--- src/rtl/svdb_csr_pkg.sv ---
// Shared types and register map for the SVDB CSR responder.
// The map table is the single source of offsets and access rights.
package svdb_csr_pkg;

    typedef enum logic [1:0] {ACC_RO, ACC_WO, ACC_RW} acc_e;

    typedef enum logic [1:0] {IDLE, WAIT, RESP} state_e;

    localparam logic [7:0] CTRL_OFS    = 8'h00;
    localparam logic [7:0] STATUS_OFS  = 8'h04;
    localparam logic [7:0] CMD_OFS     = 8'h08;
    localparam logic [7:0] SCRATCH_OFS = 8'h0C;

    localparam logic [1:0] IDX_CTRL    = 2'd0;
    localparam logic [1:0] IDX_STATUS  = 2'd1;
    localparam logic [1:0] IDX_CMD     = 2'd2;
    localparam logic [1:0] IDX_SCRATCH = 2'd3;

    typedef struct packed {
        logic [7:0]  offset;
        acc_e        acc;
        logic [31:0] reset;
    } reg_info_t;

    // Indexed by addr[3:2]; STATUS has no storage, so its reset field is unused.
    localparam reg_info_t REG_MAP [4] = '{
        '{offset: CTRL_OFS,    acc: ACC_RW, reset: 32'h0000_0000},
        '{offset: STATUS_OFS,  acc: ACC_RO, reset: 32'h0000_0000},
        '{offset: CMD_OFS,     acc: ACC_WO, reset: 32'h0000_0000},
        '{offset: SCRATCH_OFS, acc: ACC_RW, reset: 32'hDEAD_BEEF}
    };

    function automatic acc_e acc_of(input logic [1:0] idx);
        return REG_MAP[idx].acc;
    endfunction

endpackage

--- src/rtl/svdb_csr_decode.sv ---
// Combinational address decode: byte address + direction -> register index, hit, error.
// An error covers misalignment, out-of-map addresses and writes to read-only registers.
module svdb_csr_decode
    import svdb_csr_pkg::*;
#(
    parameter int ADDR_W = 8
) (
    input  logic [ADDR_W-1:0] i_addr,
    input  logic              i_write,
    output logic [1:0]        o_idx,
    output logic              o_hit,
    output logic              o_err
);

    logic w_aligned;
    logic w_in_range;
    acc_e w_acc;

    always_comb begin
        o_idx      = i_addr[3:2];
        w_aligned  = (i_addr[1:0] == 2'b00);
        w_in_range = (i_addr <= ADDR_W'(SCRATCH_OFS));
        o_hit      = w_aligned && w_in_range;
        w_acc      = acc_of(o_idx);
        o_err      = !o_hit || (i_write && (w_acc == ACC_RO));
    end

endmodule

--- src/rtl/svdb_csr_responder.sv ---
// Register-file responder: one request in flight, optional wait cycles, response held until taken.
// Writes and read sampling both happen on the accept edge; the response path only replays them.
module svdb_csr_responder
    import svdb_csr_pkg::*;
#(
    parameter int                ADDR_W      = 8,
    parameter int                DATA_W      = 32,
    parameter int                RD_LATENCY  = 1,
    parameter logic [DATA_W-1:0] SCRATCH_RST = DATA_W'(32'hDEADBEEF)
) (
    input  logic                clk,
    input  logic                rst,
    input  logic                req_valid,
    output logic                req_ready,
    input  logic                req_write,
    input  logic [ADDR_W-1:0]   req_addr,
    input  logic [DATA_W-1:0]   req_wdata,
    input  logic [DATA_W/8-1:0] req_wstrb,
    output logic                rsp_valid,
    input  logic                rsp_ready,
    output logic [DATA_W-1:0]   rsp_rdata,
    output logic                rsp_err,
    output logic [DATA_W-1:0]   ctrl_o,
    input  logic [DATA_W-1:0]   status_i,
    output logic                cmd_pulse_o,
    output logic [DATA_W-1:0]   cmd_data_o,
    output state_e              dbg_state_o
);

    // Handshake: a request transfers on a rising edge with req_valid && req_ready (IDLE only);
    // a response transfers on a rising edge with rsp_valid && rsp_ready and is held until then.

    localparam logic [2:0] LAT_LOAD = (RD_LATENCY > 0) ? 3'(RD_LATENCY - 1) : 3'd0;

    state_e            r_state;
    state_e            w_state_nxt;
    logic [2:0]        r_lat_cnt;
    logic [DATA_W-1:0] r_ctrl;
    logic [DATA_W-1:0] r_scratch;
    logic [DATA_W-1:0] r_cmd_data;
    logic              r_cmd_pulse;
    logic [DATA_W-1:0] r_rsp_rdata;
    logic              r_rsp_err;

    logic              w_accept;
    logic              w_wr_ok;
    logic [1:0]        w_idx;
    logic              w_hit;
    logic              w_err;
    logic [DATA_W-1:0] w_rd_data;

    function automatic logic [DATA_W-1:0] merge_bytes(
        input logic [DATA_W-1:0]   old_v,
        input logic [DATA_W-1:0]   new_v,
        input logic [DATA_W/8-1:0] strb
    );
        logic [DATA_W-1:0] res;
        res = old_v;
        for (int b = 0; b < DATA_W / 8; b++) begin
            if (strb[b]) res[8*b +: 8] = new_v[8*b +: 8];
        end
        return res;
    endfunction

    svdb_csr_decode #(.ADDR_W(ADDR_W)) u_decode (
        .i_addr  (req_addr),
        .i_write (req_write),
        .o_idx   (w_idx),
        .o_hit   (w_hit),
        .o_err   (w_err)
    );

    always_comb begin
        w_state_nxt = r_state;
        w_accept    = 1'b0;
        case (r_state)
            IDLE: begin
                if (req_valid) begin
                    w_accept    = 1'b1;
                    w_state_nxt = (RD_LATENCY > 0) ? WAIT : RESP;
                end
            end
            WAIT:    if (r_lat_cnt == 3'd0) w_state_nxt = RESP;
            RESP:    if (rsp_ready) w_state_nxt = IDLE;
            default: w_state_nxt = IDLE;
        endcase
    end

    // CMD is write-only and reads back as zero; errored accesses return zero too.
    always_comb begin
        w_wr_ok   = w_accept && req_write && w_hit && !w_err;
        w_rd_data = '0;
        if (!req_write && !w_err) begin
            case (w_idx)
                IDX_CTRL:    w_rd_data = r_ctrl;
                IDX_STATUS:  w_rd_data = status_i;
                IDX_SCRATCH: w_rd_data = r_scratch;
                default:     w_rd_data = '0;
            endcase
        end
    end

    always_ff @(posedge clk or posedge rst) begin
        if (rst) begin
            r_state     <= IDLE;
            r_lat_cnt   <= 3'd0;
            r_rsp_rdata <= '0;
            r_rsp_err   <= 1'b0;
        end else begin
            r_state <= w_state_nxt;
            if (w_accept) begin
                r_lat_cnt   <= LAT_LOAD;
                r_rsp_rdata <= w_rd_data;
                r_rsp_err   <= w_err;
            end else if (r_state == WAIT && r_lat_cnt != 3'd0) begin
                r_lat_cnt <= r_lat_cnt - 3'd1;
            end
        end
    end

    always_ff @(posedge clk or posedge rst) begin
        if (rst) begin
            r_ctrl      <= '0;
            r_scratch   <= SCRATCH_RST;
            r_cmd_data  <= '0;
            r_cmd_pulse <= 1'b0;
        end else begin
            r_cmd_pulse <= w_wr_ok && (w_idx == IDX_CMD);
            if (w_wr_ok) begin
                case (w_idx)
                    IDX_CTRL:    r_ctrl     <= merge_bytes(r_ctrl, req_wdata, req_wstrb);
                    IDX_CMD:     r_cmd_data <= merge_bytes(r_cmd_data, req_wdata, req_wstrb);
                    IDX_SCRATCH: r_scratch  <= merge_bytes(r_scratch, req_wdata, req_wstrb);
                    default:     ;
                endcase
            end
        end
    end

    assign req_ready   = (r_state == IDLE);
    assign rsp_valid   = (r_state == RESP);
    assign rsp_rdata   = r_rsp_rdata;
    assign rsp_err     = r_rsp_err;
    assign ctrl_o      = r_ctrl;
    assign cmd_pulse_o = r_cmd_pulse;
    assign cmd_data_o  = r_cmd_data;
    assign dbg_state_o = r_state;

endmodule
--- config.mk ---
export PLATFORM = ihp-sg13g2
export DESIGN_NAME = svdb_csr_responder
export DESIGN_NICKNAME = d
export VERILOG_FILES = /design/src/rtl/svdb_csr_pkg.sv /design/src/rtl/svdb_csr_decode.sv /design/src/rtl/svdb_csr_responder.sv
export SDC_FILE = /design/constraint.sdc
export NUM_CORES = 1
export LEC_CHECK = 0
export BUFFER_PORTS_ARGS = -buffer_cell sg13g2_buf_4
export CAP_MARGIN = 20
export CELL_PAD_IN_SITES_DETAIL_PLACEMENT = 1
export CELL_PAD_IN_SITES_GLOBAL_PLACEMENT = 2
export CORE_MARGIN = 22
export CORE_UTILIZATION = 32
export DETAILED_ROUTE_END_ITERATION = 16
export PLACE_DENSITY_LB_ADDON = 0.1
export SLEW_MARGIN = 20
export SYNTH_ARGS = -nofsm -noshare
export SYNTH_HDL_FRONTEND = slang
export SYNTH_HIERARCHICAL = 1
export SYNTH_SLANG_ARGS = --single-unit
export TNS_END_PERCENT = 50
--- constraint.sdc ---
create_clock -name clk -period 2.9 [get_ports clk]
set_clock_uncertainty 0.15 [all_clocks]
set_input_delay 0.29 -clock clk [delete_from_list [all_inputs] [get_ports clk]]
set_output_delay 0.29 -clock clk [all_outputs]
set_load 0.01 [all_outputs]
==> impl_metrics.tcl <==
set metrics [dict create \
    outcome "finished, violations left" \
    violations "fanout limit" \
    gp_congestion 0.562 \
    maxCapViolCount 0 \
    timing.rr.end "cmd_data_o[0]$_DFFE_PP0P_" \
    setup_viol 0 \
    synth_top_area_share_pct 61.3 \
    grt_max_degree 17 \
    ir_drop_v 0.00950 \
    p_per_area_nw_per_um2 336 \
    critPathArrivalTime_ps 2070 \
    wl_per_cell_um 36.2 \
    nNetsFinal 864 \
    yosysSeqAreaShare_pct 61.3 \
    grt_pass1_wl_um 42100 \
    num_vias 4639 \
    insertion_delay_ps 370 \
    num_rows 48 \
    yosysTopAreaCell "dfrbpq_1" \
    drt_iter0_drc 177 \
    min_path_type "input pin to async pin" \
    multi_input_area_sq_um 3640 \
    r2r_slack_ps 1290 \
    taps 0 \
    ant_nets 0 \
    r2r-start "dbg_state_o[1]$_DFFE_PP0P_" \
    synth_fp_nets 581 \
    seqCellArea_sq_um 6610 \
    cts.sinks 135 \
    grt_overflow 0 \
    n_antenna_cell 0 \
    synthTopCellsByCount "dfrbpq_1, mux2_1, nand2_1" \
    drive_above_1_share_pct 30.5 \
    hold_violations 0 \
    synth_area_sq_um 10800 \
    syn_area_per_cell_sq_um 21.6 \
    fmax_mhz 508 \
    dr.pass1.iters 4 \
    grt_pass1_vias 5321 \
    placedInstanceArea_sq_um 13400 \
    drv_fanout 1 \
    holdWs_ps 58.2 \
    start_util_pct 32.4 \
    worst_setup_path_end_kind "register" \
    crit_type "input pin to register" \
    required_ps 3000 \
    fin_crit_sh_pct 67.9 \
    cts_buffer_depth 3 \
    synth-main-ff-cell "dfrbpq_1" \
    wl_um 28500 \
    path_clk_slew_ps 20 \
    die_x_um 228 \
    viasPerCell 5.89 \
    dieArea_sq_um 51800 \
    synth_area_leaders "dfrbpq_1, mux2_1, o21ai_1" \
    synthCells 500 \
    synth.most_common_cell "dfrbpq_1" \
    portBuffers 182 \
    drc 0 \
    grtUsageTotal_pct 7.44 \
    dp.cells 697 \
    reg2reg_depth 4 \
    dp.final_hpwl_um 22400 \
    numCtsBuffers 49 \
    tightestPinTransition_ps 466 \
    antenna_found_initial 0 \
    ys_ff_latch 135 \
    fin_area_sq_um 15500 \
    ios 183 \
    h-tree-depth 5 \
    ctsRootBufferMaster "buf_8" \
    slew_headroom_pct 81.4 \
    fillers 2095 \
    cts_tree "done" \
    start_kind "input pin" \
    critPathMaxFanout 8 \
    slew_violations 0 \
    fin_util_pct 46.7 \
    p_leak_nw 1190 \
    yosys_warnings 4 \
    fin_setup_tns_ps 0 \
    die_h_um 228 \
    core-area_sq_um 33300 \
    finalNonFillerCells 788 \
    finalCriticalPeriod_ps 1970 \
    area_delta_synth_final_pct 44.0 \
    yosysUniqueCellTypes 27 \
    rsz0062_at_grt "false" \
]
cells in the final DEF (no fill, tap or decap):
| cell | n |
|---|---|
| a22oi_1 | 32 |
| buf_16 | 16 |
| buf_4 | 182 |
| nor2_2 | 1 |
| nand4_1 | 4 |
| and2_1 | 1 |
| buf_1 | 51 |
| nor2b_1 | 2 |
| nor4_1 | 1 |
| nand3_1 | 1 |
| and4_1 | 1 |
| nand2_1 | 68 |
| o21ai_1 | 61 |
| inv_1 | 30 |
| a21oi_1 | 7 |
| or2_1 | 2 |
| dfrbpq_1 | 135 |
| inv_2 | 2 |
| nor3_1 | 2 |
| mux2_1 | 101 |
| nor4_2 | 3 |
| dlygate4sd3_1 | 35 |
| nand2b_1 | 2 |
| and3_1 | 1 |
| nor2_1 | 8 |
| a21o_1 | 1 |
| nand3b_1 | 2 |
| buf_8 | 33 |
| buf_2 | 3 |
sequential cells by signal, indices dropped and copies added (netlist names):
name	count
rsp_rdata	32
rsp_err	1
r_lat_cnt	3
dbg_state_o	2
cmd_data_o	32
ctrl_o	32
r_scratch	32
cmd_pulse_o	1
cell families after synthesis:
| family | count (synthesis) | synth area share, % |
|---|---|---|
| AO/OA/AOI/OAI | 101 | 9.05 |
| buffers and inverters | 64 | 5.01 |
| flip-flops | 135 | 61.3 |
| multiplexers | 101 | 17.0 |
| AND/OR/NAND/NOR | 99 | 7.65 |
worst max-delay path: stages:
cell and delay, ps:
dlygate4sd3_1 390, buf_4 100, nand3b_1 40, nand3_1 130
nand2b_1 170, nor4_2 260, nand2_1 460, mux2_1 220
what timing repair did:
action | 4_1_cts | 5_1_grt
resized for setup | 0 | 0
hold buffers | 35 | 0
setup buffers | 0 | 0
endpoints found under the hold margin | 98 | 0
layout make-up:
| class | count | share of cell area (%) |
|---|---|---|
| repair buffers | 271 | 23.2 |
| inverters | 25 | 0.899 |
| multi-input cells | 301 | 23.4 |
| clock inverters | 7 | 0.245 |
| clock buffers | 49 | 9.68 |
| flip-flops and latches | 135 | 42.6 |
metrics by stage:
stage / worst slack, ps / power [mW]
after global placement: 805 / 2.88
after floorplan: 1070 / 2.73
after global routing: 761 / 5.37
final: 932 / 5.22
after CTS: 938 / 5.25
after detailed placement: 719 / 2.89
report_power, final:
part	internal (mW)	total, mW	switching, mW
registers	2.54	2.55	0.00896
clock network	1.64	2.32	0.684
logic	0.155	0.339	0.184
per-layer routing:
metal   up-vias  GRT usage, %  routed length (um)
Metal4        0             0                 107
Metal5        -             0                   0
Metal2     2182          18.7               15800
Metal3       24          11.8               12600
Metal1     2433             -                   -
worst max-delay path by stage:
stage                      from                         to  slack (ps)  cells after the start
floorplan                   rst  cmd_data_o[0]$_DFFE_PP0P_        1070                      1
global placement    req_addr[6]  cmd_data_o[6]$_DFFE_PP0P_         800                      7
detailed placement  req_addr[6]  cmd_data_o[3]$_DFFE_PP0P_         720                      7
CTS                   req_write  cmd_data_o[7]$_DFFE_PP0P_         940                      8
global route          req_write  cmd_data_o[5]$_DFFE_PP0P_         760                      8
finish                req_write  cmd_data_o[0]$_DFFE_PP0P_         930                      8
Power figures use the tool's default switching activity.
